[src/rtl/parity_tally_engine.sv]
// parity_tally_engine
// Small storage array that can be written while idle, then scanned over
// entries 0..len-1. Each scanned element is classified odd/even by bit 0,
// tallied, and offered on a ready/valid report port before the next one
// is read. abend_syndrome records how the last scan ended.
//
// Optional build macro: PARITY_TALLY_SUM_EN adds signed odd_sum/even_sum
// accumulators alongside the counts. With the macro undefined those
// ports and their logic are absent.
module parity_tally_engine #(
  parameter  int WIDTH = 32,
  parameter  int DEPTH = 16,
  localparam int AW    = (DEPTH > 1) ? $clog2(DEPTH) : 1,
  localparam int CW    = $clog2(DEPTH + 1)
) (
  input  logic                    clk,
  input  logic                    reset,
  input  logic                    wr_en,
  input  logic [AW-1:0]           wr_addr,
  input  logic [WIDTH-1:0]        wr_data,
  input  logic                    start,
  input  logic [CW-1:0]           len,
  output logic                    busy,
  output logic                    done,
  output logic [CW-1:0]           odd_count,
  output logic [CW-1:0]           even_count,
  output logic                    rpt_valid,
  input  logic                    rpt_ready,
  output logic [AW-1:0]           rpt_index,
  output logic [WIDTH-1:0]        rpt_value,
`ifdef PARITY_TALLY_SUM_EN
  output logic signed [WIDTH+CW-1:0] odd_sum,
  output logic signed [WIDTH+CW-1:0] even_sum,
`endif
  output logic [7:0]              abend_syndrome
);

  localparam logic [CW-1:0] DEPTH_C  = CW'(DEPTH);
  localparam logic [CW-1:0] ONE_C    = {{(CW-1){1'b0}}, 1'b1};
  localparam logic [CW-1:0] ZERO_C   = {CW{1'b0}};
  localparam logic [7:0]    ABEND_RUN_C     = 8'hFF;
  localparam logic [7:0]    ABEND_OK_C      = 8'h00;
  localparam logic [7:0]    ABEND_BAD_LEN_C = 8'h01;

  typedef enum logic [2:0] {
    ST_IDLE   = 3'd0,
    ST_INIT   = 3'd1,
    ST_SCAN   = 3'd2,
    ST_REPORT = 3'd3,
    ST_DONE   = 3'd4
  } state_t;

  // Parity classification: bit 0 alone decides, so negative two's
  // complement values follow the same rule (-3 is odd).
  function automatic logic is_odd(input logic [WIDTH-1:0] value);
    return value[0];
  endfunction

`ifdef PARITY_TALLY_SUM_EN
  // Sign-extend an element to accumulator width.
  function automatic logic signed [WIDTH+CW-1:0] sext(input logic [WIDTH-1:0] value);
    return {{CW{value[WIDTH-1]}}, value};
  endfunction
`endif

  state_t            state_q, state_d;
  logic [CW-1:0]     idx_q, idx_d;
  logic [CW-1:0]     len_q, len_d;
  logic [CW-1:0]     odd_count_q, odd_count_d;
  logic [CW-1:0]     even_count_q, even_count_d;
  logic [AW-1:0]     rpt_index_q, rpt_index_d;
  logic [WIDTH-1:0]  rpt_value_q, rpt_value_d;
  logic [7:0]        abend_q, abend_d;
  logic [WIDTH-1:0]  mem_q [DEPTH];
  logic              mem_we_s;
  logic [WIDTH-1:0]  elem_s;
`ifdef PARITY_TALLY_SUM_EN
  logic signed [WIDTH+CW-1:0] odd_sum_q, odd_sum_d;
  logic signed [WIDTH+CW-1:0] even_sum_q, even_sum_d;
`endif

  // Element currently addressed by the scan index; idx < len <= DEPTH in SCAN.
  assign elem_s = mem_q[idx_q[AW-1:0]];

  // Next-state and datapath update for the scan sequencer.
  always_comb begin
    state_d      = state_q;
    idx_d        = idx_q;
    len_d        = len_q;
    odd_count_d  = odd_count_q;
    even_count_d = even_count_q;
    rpt_index_d  = rpt_index_q;
    rpt_value_d  = rpt_value_q;
    abend_d      = abend_q;
    mem_we_s     = 1'b0;
`ifdef PARITY_TALLY_SUM_EN
    odd_sum_d    = odd_sum_q;
    even_sum_d   = even_sum_q;
`endif
    case (state_q)
      ST_IDLE: begin
        mem_we_s = wr_en;
        if (start) begin
          if (len > DEPTH_C) begin
            // Illegal length: finish immediately, counts untouched.
            state_d = ST_DONE;
            abend_d = ABEND_BAD_LEN_C;
          end else begin
            state_d = ST_INIT;
            abend_d = ABEND_RUN_C;
            idx_d   = ZERO_C;
            len_d   = len;
          end
        end else begin
          state_d = ST_IDLE;
        end
      end
      ST_INIT: begin
        odd_count_d  = ZERO_C;
        even_count_d = ZERO_C;
`ifdef PARITY_TALLY_SUM_EN
        odd_sum_d    = {(WIDTH+CW){1'b0}};
        even_sum_d   = {(WIDTH+CW){1'b0}};
`endif
        if (len_q != ZERO_C) begin
          state_d = ST_SCAN;
        end else begin
          state_d = ST_DONE;
        end
      end
      ST_SCAN: begin
        if (is_odd(elem_s)) begin
          odd_count_d = odd_count_q + ONE_C;
`ifdef PARITY_TALLY_SUM_EN
          odd_sum_d   = odd_sum_q + sext(elem_s);
`endif
        end else begin
          even_count_d = even_count_q + ONE_C;
`ifdef PARITY_TALLY_SUM_EN
          even_sum_d   = even_sum_q + sext(elem_s);
`endif
        end
        rpt_index_d = idx_q[AW-1:0];
        rpt_value_d = elem_s;
        state_d     = ST_REPORT;
      end
      ST_REPORT: begin
        if (rpt_ready) begin
          idx_d = idx_q + ONE_C;
          if ((idx_q + ONE_C) < len_q) begin
            state_d = ST_SCAN;
          end else begin
            state_d = ST_DONE;
          end
        end else begin
          state_d = ST_REPORT;
        end
      end
      ST_DONE: begin
        // Keep the illegal-length code; any other path ended normally.
        if (abend_q == ABEND_BAD_LEN_C) begin
          abend_d = ABEND_BAD_LEN_C;
        end else begin
          abend_d = ABEND_OK_C;
        end
        state_d = ST_IDLE;
      end
      default: begin
        state_d = ST_IDLE;
      end
    endcase
  end

  // Sequencer and report/count registers.
  always_ff @(posedge clk) begin
    if (reset) begin
      state_q      <= ST_IDLE;
      idx_q        <= ZERO_C;
      len_q        <= ZERO_C;
      odd_count_q  <= ZERO_C;
      even_count_q <= ZERO_C;
      rpt_index_q  <= {AW{1'b0}};
      rpt_value_q  <= {WIDTH{1'b0}};
      abend_q      <= ABEND_RUN_C;
    end else begin
      state_q      <= state_d;
      idx_q        <= idx_d;
      len_q        <= len_d;
      odd_count_q  <= odd_count_d;
      even_count_q <= even_count_d;
      rpt_index_q  <= rpt_index_d;
      rpt_value_q  <= rpt_value_d;
      abend_q      <= abend_d;
    end
  end

`ifdef PARITY_TALLY_SUM_EN
  // Signed per-class accumulators.
  always_ff @(posedge clk) begin
    if (reset) begin
      odd_sum_q  <= {(WIDTH+CW){1'b0}};
      even_sum_q <= {(WIDTH+CW){1'b0}};
    end else begin
      odd_sum_q  <= odd_sum_d;
      even_sum_q <= even_sum_d;
    end
  end

  assign odd_sum  = odd_sum_q;
  assign even_sum = even_sum_q;
`endif

  // Storage array: cleared by reset, written only while idle.
  always_ff @(posedge clk) begin
    if (reset) begin
      for (int i = 0; i < DEPTH; i++) begin
        mem_q[i] <= {WIDTH{1'b0}};
      end
    end else if (mem_we_s) begin
      mem_q[wr_addr] <= wr_data;
    end
  end

  assign busy           = (state_q != ST_IDLE);
  assign done           = (state_q == ST_DONE);
  assign rpt_valid      = (state_q == ST_REPORT);
  assign odd_count      = odd_count_q;
  assign even_count     = even_count_q;
  assign rpt_index      = rpt_index_q;
  assign rpt_value      = rpt_value_q;
  assign abend_syndrome = abend_q;

endmodule
[config.mk]
export PLATFORM = asap7
export DESIGN_NAME = parity_tally_engine
export DESIGN_NICKNAME = d
export VERILOG_FILES = /design/src/rtl/parity_tally_engine.sv
export SDC_FILE = /design/constraint.sdc
export NUM_CORES = 1
export LEC_CHECK = 0
export BUFFER_PORTS_ARGS = -buffer_cell BUFx2_ASAP7_75t_R
export CELL_PAD_IN_SITES_DETAIL_PLACEMENT = 1
export CELL_PAD_IN_SITES_GLOBAL_PLACEMENT = 2
export CORE_MARGIN = 1.5
export CORE_UTILIZATION = 35
export CORNER = WC
export DETAILED_ROUTE_END_ITERATION = 6
export PLACE_DENSITY_LB_ADDON = 0.1
export SETUP_SLACK_MARGIN = 30.0
export SLEW_MARGIN = 40
export SYNTH_ARGS = -nofsm -noshare
export SYNTH_HDL_FRONTEND = slang
export SYNTH_SLANG_ARGS = --single-unit
[constraint.sdc]
# times in ps, capacitances in fF
create_clock -name clk -period 820 [get_ports clk]
set_clock_uncertainty 10 [all_clocks]
set_input_delay 41 -clock clk [delete_from_list [all_inputs] [get_ports clk]]
set_output_delay 41 -clock clk [all_outputs]
set_load 2 [all_outputs]
Yosys cells after proc, flatten, opt, wreduce, memory -nomap -nowiden. Memory sizes are Yosys's and may differ from the RTL's. A register that Yosys moved wholly into a read port is not among the register bits. Index checks and enable logic that the tools add are counted.

Reductions and logical operators: 12. Mux-type cells: 29. Bitwise operators: 1. $lt $le $gt $ge: 2. Eq/ne operators: 10. $add $sub $neg: 3.

Operators with widths (number): 2-to-1 mux 32 bit (1); OR reduction 32 bit (1); one-hot mux 5 bit (2 select lines) (3); 2-to-1 mux 5 bit (5); 2-to-1 mux 8 bit (2); one-hot mux 8 bit (2 select lines) (1); adder 5 x 1 -> 5 bit (second input constant) (3); 2-to-1 mux 3 bit (5); 2-to-1 mux 4 bit (3); one-hot mux 3 bit (4 select lines) (1); == test 8 x 1 -> 1 bit (second input constant) (1); 2-to-1 mux 1 bit (8); != test 2 bit (second input constant) (4); == test 3 x 2 -> 1 bit (second input constant) (2); AND reduction 2 bit (3); nonzero test 2 bit (3); > comparator 5 bit (second input constant) (1); < comparator 5 bit (1); nonzero test 5 bit (1); AND reduction 4 bit (1); == test 3 x 1 -> 1 bit (second input constant) (1); == test 3 bit (second input constant) (1); zero test 3 bit (1); AND reduction 3 bit (1); 3 further kinds (3).

Memory bits (writable): 512. Flip-flop bits (word level): 67. Logic and storage cells: 66. Memories kept: 1. Input port bits: 46. Output and inout port bits: 57.

Memory list: mem_q (depth 16, bits a word 32, rd ports 1, clocked after Yosys merged registers in 1, write ports 16, line 74) `logic [WIDTH-1:0] mem_q [DEPTH];`.

Depth between registers and ports, before layout. Gate-level depths: netlist of the first run.

Word-level depth: 7. Gate-level depth with buffers: 11. Mapped depth without buffers: 8.

Least setup slack after synthesis of the first run. No wires, ideal clock.

Kind: reg-to-reg. From: register (tool-made name). To: register even_count_q[3], in the netlist even_count[3]. Data required time: 782.7 ps. Cell stages (with the launch flop): 12. Library setup time: 27.3 ps. Slack: 327.0 ps. Clock period less this slack: 493.0 ps. Path buffers: 4. Arrival: 455.7 ps. Cell sequence: DFFHQNx1 BUFx12f BUFx12f NAND2x1 OA211x2 OR3x1 AO21x1 AO21x1 BUFx6f OAI21x1 OA211x2 BUFx3.

RTL lines: end signal, assigned (line 190) `even_count_q <= even_count_d;`; end, declared (line 70) `logic [CW-1:0] even_count_q, even_count_d;`.

==> results.json, run 1 <==
{
  "required_ps": 922,
  "pin_count": 103,
  "antenna_cells": 0,
  "wl_per_cell_um": 3.59,
  "finalSetupTns_ps": 0,
  "grtUsageTotal_pct": 10.8,
  "netlist_instances": 3409,
  "synth_comb_area_leader": "compound AO/OA/AOI/OAI gates",
  "synth-xor-area-share_pct": 0.0379,
  "cts.sinks": 577,
  "yosys-top-cells-area": "DFFHQNx1 (40%), OA21x2 (9.5%), OA211x2 (8.4%), AO32x1 (7.1%), OR3x1 (6.4%)",
  "first_iter_violations": 756,
  "timing.fmax_ghz": 1.51,
  "via_per_inst": 8.90,
  "hpwl_um": 7730,
  "fp.dieH_um": 37.8,
  "cp.arrival_ps": 764,
  "yosys.area_share.simple_pct": 14.9,
  "overflow": 0,
  "synthDominantCellAreaShare_pct": 39.8,
  "synthAdderAreaFrac_pct": 0,
  "ys_seq_area_share_pct": 39.8,
  "hold_viol": 0,
  "vias": 33000,
  "cts_inserted_buffers": 38,
  "avgSynthCellArea_um2": 0.124,
  "slew_headroom_pct": 38.9,
  "stdcell_area_um2": 447,
  "leakage_nw": 6750,
  "grt_first_pass_wirelength_um": 19000,
  "port_buffers": 102,
  "core_mm2": 0.00120,
  "postPlaceCellArea_um2": 421,
  "worstMarginPinSlew_ps": 196,
  "synth.most_common_cell": "DFFHQNx1",
  "total_power_mw": 1.38,
  "hold_depth": 5,
  "synth.distinct_cells": 33,
  "synth_compound_area_share_pct": 31.8,
  "dieArea_mm2": 0.00143,
  "clkTransAtPathRegs_ps": 21,
  "insertion_delay_ps": 141,
  "crit_type": "reg -> reg",
  "floorplan.rows": 128,
  "final-instance-count-excl-fill": 3707,
  "grt_setup_unrepaired": "no",
  "setup_ws_ps": 158,
  "ys_seq_elements": 577,
  "drc_errors": 0,
  "ant_nets": 0,
  "drive_above_1_share_pct": 33.2,
  "worstPathMaxFanout": 16,
  "fin_util_pct": 37.3,
  "layout.nets": 3403,
  "syn_area_um2": 423,
  "grt_pass1_vias": 29500,
  "fin_crit_sh_pct": 80.7,
  "critical_path.endpoint_type": "flip-flop",
  "synth_top_cell_by_area": "DFFHQNx1",
  "grt_max_degree": 69,
  "ys_warn_count": 1,
  "drv_slew": 0,
  "tritoncts": "done",
  "initial_core_util_pct": 35.3,
  "cts_setup_buffers": 0,
  "maxCapViolCount": 0,
  "power_density_mw_per_mm2": 3090,
  "dp_cells": 3531,
  "areaGrowthSynthToFinish_pct": 5.75,
  "setup_viol": 0,
  "drt_pass1_iterations": 4,
  "hold_path_class": "in -> reg",
  "post_cts_resized": 0,
  "gp_congestion": 0.544,
  "cts_buffer_depth": 3,
  "status": "finished clean",
  "synth_commonest_cells": "DFFHQNx1 (577), INVx1 (456), OA21x2 (395)",
  "htreeDepth": 2,
  "vdd_drop_max_mv": 1.53,
  "synth-main-ff-cell": "DFFHQNx1",
  "wl_um": 13300,
  "reg2regPathDepth": 10,
  "synth_nets": 3455,
  "startpoint_type": "flip-flop",
  "cts-root-buf": "BUFx8",
  "post-place-ws_ps": 181,
  "fp.dieW_um": 37.8,
  "async_flop_share_pct": 0,
  "worst_hold_slack_ps": 12.0,
  "min_period_ps": 662
}
==> critical path, cell delays in order (launching register included) <==
cell and delay [ps]:
DFFHQNx1 121, AND3x1 67, AND3x1 67, INVx1 23, OR3x1 64, OR3x1 55
BUFx4 58, BUFx12 55, BUFx12f 36, OAI21x1 19, OA21x2 34
==> path summary, 6_finish.rpt <==
check	slack, ps	to	startpoint
max	158	mem_q[4][18]$_SDFFCE_PN0P_	state_q[1]$_SDFF_PP0_
min	12	flip-flop	rpt_ready
max reg2reg	158	mem_q[4][18]$_SDFFCE_PN0P_	state_q[1]$_SDFF_PP0_
min reg2reg	76	odd_count[4]$_SDFFE_PP0P_	odd_count[4]$_SDFFE_PP0P_
==> layer usage <==
| metal | vias to the layer above | routed length [um] | global-route usage [%] | share of wire, % |
|---|---|---|---|---|
| M6 | 0 | 0 | 0 | 0 |
| M1 | 11800 | - | - | - |
| M7 | - | 0 | 0 | 0 |
| M3 | 1599 | 6630 | 22.8 | 50 |
| M2 | 19500 | 5610 | 26.0 | 42 |
| M5 | 0 | 185 | 1.26 | 1.4 |
| M4 | 166 | 889 | 2.00 | 6.7 |
==> placed cells by master, fill, tap and decap left out, drive strengths merged, types with 17 or more instances in the layout <==
| master | netlist | final |
|---|---|---|
| INV | 458 | 460 |
| NAND2 | 280 | 280 |
| AO32 | 258 | 258 |
| OA211 | 303 | 303 |
| OR3 | 309 | 309 |
| AO21 | 137 | 137 |
| BUF | 422 | 396 |
| NOR2 | 17 | 17 |
| AND3 | 79 | 79 |
| OAI21 | 132 | 132 |
| OA21 | 395 | 395 |
| DFFHQN | 577 | 577 |
==> power breakdown <==
group          switching [mW]  internal (mW)
Clock                   0.247          0.307
Sequential            0.00837          0.684
Combinational          0.0726         0.0564
Total                   0.328           1.05
==> timing repair <==
item,in CTS,in global routing
hold endpoints to repair,535,2
endpoints found under the setup margin,0,0
hold buffers,90,1
==> logic make-up (layout without fill, tap and decap cells) <==
group	count (synthesis)	in the layout
and+or+nand+nor	714	714
xor gates and xnor gates	1	1
DFF	577	577
buffers and inverters	880	857
AOI/OAI and AO/OA	1237	1237
==> state kept, by name, summed over array words and instances, names as in the netlist, named ones only <==
signal,count
rpt_value,32
odd_count,5
len_q,5
idx_q,5
even_count,5
rpt_index,4
abend_syndrome,2
state_q,3
mem_q,512
==> cell type report <==
| cell class | instances | area, um^2 |
|---|---|---|
| fillers | 6927 | 753 |
| inverters | 458 | 20.3 |
| multi-input cells | 1952 | 198 |
| clock buffers | 66 | 15.7 |
| clock inverters | 3 | 0.467 |
| repair buffers | 330 | 35.4 |
| well taps | 321 | 9.36 |
| flip-flops and latches | 577 | 168 |
(Power assumes the default switching activity.)
==> run 2, diff against run 1 <==
--- a/config.mk
+++ b/config.mk
@@ -5,6 +5,7 @@
 export SDC_FILE = /design/constraint.sdc
 export NUM_CORES = 1
 export LEC_CHECK = 0
+export ABC_AREA = 1
 export BUFFER_PORTS_ARGS = -buffer_cell BUFx2_ASAP7_75t_R
 export CELL_PAD_IN_SITES_DETAIL_PLACEMENT = 1
 export CELL_PAD_IN_SITES_GLOBAL_PLACEMENT = 2
==> constraint.sdc (replaced) <==
# times in ps, capacitances in fF
create_clock -name clk -period 680 [get_ports clk]
set_clock_uncertainty 10 [all_clocks]
set_input_delay 34 -clock clk [delete_from_list [all_inputs] [get_ports clk]]
set_output_delay 34 -clock clk [all_outputs]
set_load 2 [all_outputs]
==> run 2 against run 1 <==
Net effect: via count shrank 8.8%; worst setup slack got worse by 72 ps; sequential power rose by 20%; combinational power increased to 2.8 times the previous value; utilization up 0.14 points; global-route usage rose by 0.062 points; first-iteration DRC count fell by 43%; sequential cell count stayed put; final cell count decreased by 7.1%; die area fell by 2.3%; maximum frequency grew 12%; wire length fell by 2.9%; critical path type unchanged.
==> results.json, run 2 <==
{
  "hold_viol": 0,
  "grt_first_pass_wirelength_um": 18300,
  "hold_path_class": "in -> reg",
  "synth-main-ff-cell": "DFFHQNx1",
  "grt_setup_unrepaired": "no",
  "synth_commonest_cells": "OR3x1 (578), DFFHQNx1 (577), OAI21x1 (542)",
  "wl_per_cell_um": 3.76,
  "ys_warn_count": 1,
  "required_ps": 780,
  "ys_seq_area_share_pct": 40.8,
  "vdd_drop_max_mv": 1.54,
  "setup_viol": 0,
  "mostFrequentLayoutCell": "OR3x1",
  "syn_area_um2": 413,
  "drt_pass1_iterations": 4,
  "cts-root-buf": "BUFx8",
  "power_density_mw_per_mm2": 4210,
  "status": "finished clean",
  "reg2regPathDepth": 10,
  "cts.sinks": 577,
  "top_layer": "M5",
  "crit_type": "reg -> reg",
  "slowest_delay_ps": 133,
  "fin_crit_sh_pct": 87.3,
  "ys_seq_elements": 577,
  "min_period_ps": 593,
  "critical_path.endpoint_type": "flip-flop",
  "post_cts_resized": 0,
  "insertion_delay_ps": 139,
  "async_flop_share_pct": 0,
  "hpwl_um": 7980,
  "synth.most_common_cell": "OR3x1",
  "timing.rr.end": "rpt_value[26]$_SDFFE_PP0P_",
  "drv_slew": 0,
  "startpoint_type": "flip-flop",
  "timing.fmax_ghz": 1.68,
  "multi_input_area_um2": 203,
  "leakage_nw": 6060,
  "wl_m2_um": 5520,
  "initial_core_util_pct": 35.4,
  "vias": 30100,
  "synth_top_cell_by_area": "DFFHQNx1",
  "layout.nets": 3146,
  "dr_wl_m4_um": 782,
  "avgSynthCellArea_um2": 0.134,
  "first_iter_violations": 431,
  "grt_max_degree": 67,
  "worstMarginPinSlew_ps": 187,
  "port_buffers": 102,
  "clkTransAtPathRegs_ps": 23,
  "via_per_inst": 8.75,
  "slew_headroom_pct": 41.6,
  "cts_inserted_buffers": 37,
  "cpMaxStageDelayCell": "DFFHQNx3",
  "hp-start": "wr_data[10]",
  "fp.dieW_um": 37.3,
  "final-seq-area_um2": 168,
  "yosys-top-cells-area": "DFFHQNx1 (41%), OAI21x1 (15%), OR3x1 (12%), AO21x1 (8.9%), AOI21x1 (6.8%)",
  "worstHoldEndpoint": "mem_q[1][10]$_SDFFCE_PN0P_",
  "synth.distinct_cells": 31,
  "fill_cells": 6538,
  "synth_nets": 3117,
  "dieArea_mm2": 0.00139,
  "htreeDepth": 2,
  "final_cell_mix": "OR3x1 (578), DFFHQNx1 (573), OAI21x1 (542), AO21x1 (403), AOI21x1 (241)",
  "total_power_mw": 1.84,
  "worstPathMaxFanout": 23,
  "wl_um": 12900,
  "fp.dieH_um": 37.3,
  "grtUsageTotal_pct": 10.9,
  "ant_nets": 0,
  "hold_depth": 6,
  "core_mm2": 0.00117,
  "crit_chain": "BUFx5 > BUFx3 > BUFx12 > BUFx12 > AO21x1 > AO21x1 > AND2x2 > AOI21x1 > AOI22x1 > AOI21x1",
  "maxCapViolCount": 0,
  "finalSetupTns_ps": 0,
  "regToRegSetupSlack_ps": 87,
  "cts_buffer_depth": 3,
  "tritoncts": "done",
  "areaGrowthSynthToFinish_pct": 5.84,
  "drc_errors": 0,
  "regMostFlops": "mem_q",
  "cp.arrival_ps": 693,
  "gp_congestion": 0.553,
  "antenna_cells": 0,
  "synthDominantCellAreaShare_pct": 40.8,
  "netlist_instances": 3071,
  "pin_count": 103,
  "drive_above_1_share_pct": 18.4,
  "cts_setup_buffers": 0,
  "grt_pass1_vias": 27200,
  "largest_reg_flops": 512,
  "wl_m3_um": 6410,
  "floorplan.rows": 126,
  "overflow": 0
}
-- run 2: cell count changes after synthesis, sizes merged, moves of 63 or more --
cell / change
AND3: -63
OAI21: +410
OA211: -302
OR3: +269
OA21: -348
INV: -325
AOI21: +235
AO32: -258
BUF: -81
AO21: +282
AND2: +65
NAND2: -246
-- run 2: where the power goes --
part	internal [mW]	leakage (nW)	switching [mW]
Sequential	0.819	1460	0.0138
Combinational	0.145	4290	0.220
Clock	0.340	305	0.293
-- run 2: cell type report --
class	instances	area share, %
inverters	133	1.55
clock inverters	3	0.0568
multi-input cells	2020	46.6
flip-flops and latches	577	38.6
repair buffers	331	7.83
well taps	316	2.11
clock buffers	62	3.30
-- run 2: repair_timing --
action / CTS / global route
hold buffers: 45 / 23
hold endpoints to repair: 167 / 103
endpoints found under the setup margin: 0 / 0
-- run 2: layer usage --
metal	track usage, %	vias to the layer above
M7	0	-
M6	0	0
M5	1.50	0
M4	1.97	182
M3	22.9	1318
M2	26.0	17900
M1	-	10700
-- run 2: cells by family (layout without fill, tap and decap cells) --
| kind of cell | count (synthesis) | in the layout | synth area share [%] |
|---|---|---|---|
| AOI/OAI and AO/OA | 1276 | 1276 | 33.1 |
| xor gates and xnor gates | 3 | 3 | 0.117 |
| buffers and inverters | 474 | 529 | 9.97 |
| DFF | 577 | 577 | 40.8 |
| and+or+nand+nor | 741 | 741 | 16.0 |
-- run 2: worst max-delay path by stage --
stage | from | to | slack (ps) | cells past startpoint
floorplan | state_q[2]$_SDFF_PP0_ | mem_q[12][0]$_SDFFCE_PN0P_ | 241 | 9
global placement | flip-flop | rpt_value[17]$_SDFFE_PP0P_ | 127 | 8
detailed placement | state_q[2]$_SDFF_PP0_ | mem_q[12][9]$_SDFFCE_PN0P_ | 125 | 8
CTS | state_q[2]$_SDFF_PP0_ | mem_q[12][9]$_SDFFCE_PN0P_ | 114 | 8
global route | flip-flop | rpt_value[24]$_SDFFE_PP0P_ | 71 | 10
finish | flip-flop | rpt_value[26]$_SDFFE_PP0P_ | 87 | 10
-- run 2: worst max-delay path, delay by kind of cell, from the launching register on --
family                 cells  cell delay (ps)
buffers and inverters      4              232
AO/OA/AOI/OAI              5              137
flip-flops                 1              133
AND/OR/NAND/NOR            1               33
-- run 2: stage by stage --
step / hold slack, ps / utilization, % / std cells / setup slack (ps) / area, um^2
after floorplan: 34.5 / - / 3071 / 241 / 413
after global placement: 64.2 / 34.7 / 3239 / 127 / 405
after detailed placement: 65.1 / 35.3 / 3275 / 125 / 411
after CTS: 0.671 / 36.8 / 3385 / 114 / 429
after global routing: 1.52 / 37.4 / 3442 / 70.7 / 437
final: 12.5 / 37.4 / 3442 / 86.5 / 437
==> run 3, diff against run 2 <==
==> constraint.sdc (replaced) <==
# times in ps, capacitances in fF
create_clock -name clk -period 680 [get_ports clk]
set_clock_uncertainty 10 [all_clocks]
set_input_delay 68 -clock clk [delete_from_list [all_inputs] [get_ports clk]]
set_output_delay 68 -clock clk [all_outputs]
set_load 2 [all_outputs]
==> run 3 against run 2 <==
Net effect: critical path depth is the same; clock power rose by 3.2%; sequential share of layout area increased by 0.061 points; critical endpoint is now rpt_value[5]$_SDFFE_PP0P_; largest power group unchanged; highest routed layer unchanged.
==> results.json, run 3 (synthesis gave the netlist of run 2 again) <==
{
  "status": "finished clean",
  "floorplan.rows": 126,
  "worstMarginPinSlew_ps": 249,
  "grt_pass1_vias": 26900,
  "startpoint_type": "flip-flop",
  "layout.nets": 3139,
  "initial_core_util_pct": 35.4,
  "clkTransAtPathRegs_ps": 23,
  "clock_power_share_pct": 35.3,
  "drv_slew": 0,
  "grt_max_degree": 73,
  "via_per_inst": 8.69,
  "fin_crit_sh_pct": 90.7,
  "mostFrequentLayoutCell": "OR3x1",
  "first_iter_violations": 397,
  "vdd_drop_max_mv": 1.70,
  "grt_setup_unrepaired": "no",
  "total_power_mw": 1.85,
  "power_density_mw_per_mm2": 4240,
  "power_switching_mw": 0.526,
  "core_mm2": 0.00117,
  "antenna_cells": 0,
  "ant_nets": 0,
  "timing.fmax_ghz": 1.62,
  "required_ps": 779,
  "dp_cells": 3281,
  "cts-root-buf": "BUFx8",
  "hold_path_class": "in -> reg",
  "overflow": 0,
  "wl_um": 12800,
  "finalSetupTns_ps": 0,
  "dieArea_mm2": 0.00139,
  "cts.sinks": 577,
  "insertion_delay_ps": 141,
  "slew_headroom_pct": 22.2,
  "tritoncts": "done",
  "worst_hold_slack_ps": 7.82,
  "drc_errors": 0,
  "cp.arrival_ps": 716,
  "p_int_mw": 1.32,
  "grt_first_pass_wirelength_um": 18300,
  "hpwl_um": 8020,
  "critical_path.endpoint_type": "flip-flop",
  "htreeDepth": 2,
  "fill_cells": 6485,
  "wl_per_cell_um": 3.74,
  "cts_buffer_depth": 3,
  "fp.dieH_um": 37.3,
  "p_sw_share_pct": 28.4,
  "cts_inserted_buffers": 38,
  "comb_power_share_pct": 19.6,
  "gp_congestion": 0.548,
  "drt_pass1_iterations": 5,
  "hold_viol": 0,
  "pin_count": 103,
  "maxCapViolCount": 0,
  "areaGrowthSynthToFinish_pct": 5.67,
  "grtUsageTotal_pct": 10.8,
  "power_frac_seq_pct": 45.1,
  "final-instance-count-excl-fill": 3436,
  "port_buffers": 102,
  "drive_above_1_share_pct": 18.1,
  "cts_setup_buffers": 0,
  "min_period_ps": 617,
  "regMostFlops": "mem_q",
  "fp.dieW_um": 37.3,
  "setup_viol": 0,
  "final_cell_mix": "OR3x1 (578), DFFHQNx1 (573), OAI21x1 (542), AO21x1 (403), AOI21x1 (241)",
  "leakage_nw": 6040,
  "crit_type": "reg -> reg",
  "fin_util_pct": 37.4,
  "worstPathMaxFanout": 32,
  "vias": 29900,
  "largest_reg_flops": 512
}
-- run 3: cell count changes in the layout (fill, tap and decap cells not counted), sizes merged --
cell  before  now
INV      136  137
BUF      393  386
-- run 3: worst max-delay path, stage by stage (launching register included) --
cell      delay [ps]
DFFHQNx3         138
BUFx6f            62
BUFx6f            62
BUFx16f           45
BUFx16f           44
AO21x1            43
AO21x1            33
AND2x2            34
AOI21x1           22
AOI22x1           27
AOI21x1           20
-- run 3: path summary, 6_finish.rpt --
check | from | endpoint | slack, ps | cells after the start
max | flip-flop | rpt_value[5]$_SDFFE_PP0P_ | 63 | 10
min reg2reg | mem_q[15][17]$_SDFFCE_PN0P_ | mem_q[15][17]$_SDFFCE_PN0P_ | 65 | 1
max reg2reg | flip-flop | rpt_value[5]$_SDFFE_PP0P_ | 63 | 10
min | wr_data[28] | mem_q[15][28]$_SDFFCE_PN0P_ | 8 | 5
-- run 3: timing repair --
| action | CTS | global route |
|---|---|---|
| resized for setup | 0 | 0 |
| endpoints found under the hold margin | 34 | 39 |
| hold buffers | 25 | 16 |
| endpoints found under the setup margin | 0 | 0 |
-- run 3: per-stage QoR --
step / cell area (um^2) / setup slack [ps]
global placement: 406 / 115
CTS: 429 / 83.0
global route: 436 / 46.9
detailed placement: 411 / 92.3
finish: 436 / 62.9
floorplan: 413 / 241
-- run 3: power groups by stage --
| stage | registers, mW | clock network [mW] | logic (mW) |
|---|---|---|---|
| after floorplan | 0.856 | 0 | 0.288 |
| after global placement | 0.860 | 0 | 0.343 |
| final | 0.834 | 0.653 | 0.363 |
| after detailed placement | 0.860 | 0 | 0.351 |
| after global routing | 0.834 | 0.685 | 0.381 |
| after CTS | 0.835 | 0.661 | 0.354 |
-- run 3: routing by layer --
layer | vias to the layer above | share of wire [%] | routed length (um) | track usage (%)
M7 | - | 0 | 0 | 0
M6 | 0 | 0 | 0 | 0
M5 | 0 | 1.6 | 201 | 1.19
M4 | 162 | 6.2 | 797 | 2.07
M3 | 1322 | 49 | 6290 | 22.5
M2 | 17700 | 43 | 5560 | 26.5
M1 | 10700 | - | - | -
-- run 3: final cells by class --
cell class / count / area [um^2] / area share (%)
Clock buffer: 63 / 15.1 / 3.46
Sequential cell: 577 / 168 / 38.6
Timing Repair Buffer: 323 / 32.9 / 7.54
Clock inverter: 4 / 0.321 / 0.0736
Inverter: 133 / 6.68 / 1.53
Multi-Input combinational cell: 2020 / 203 / 46.7
Tap cell: 316 / 9.21 / 2.11
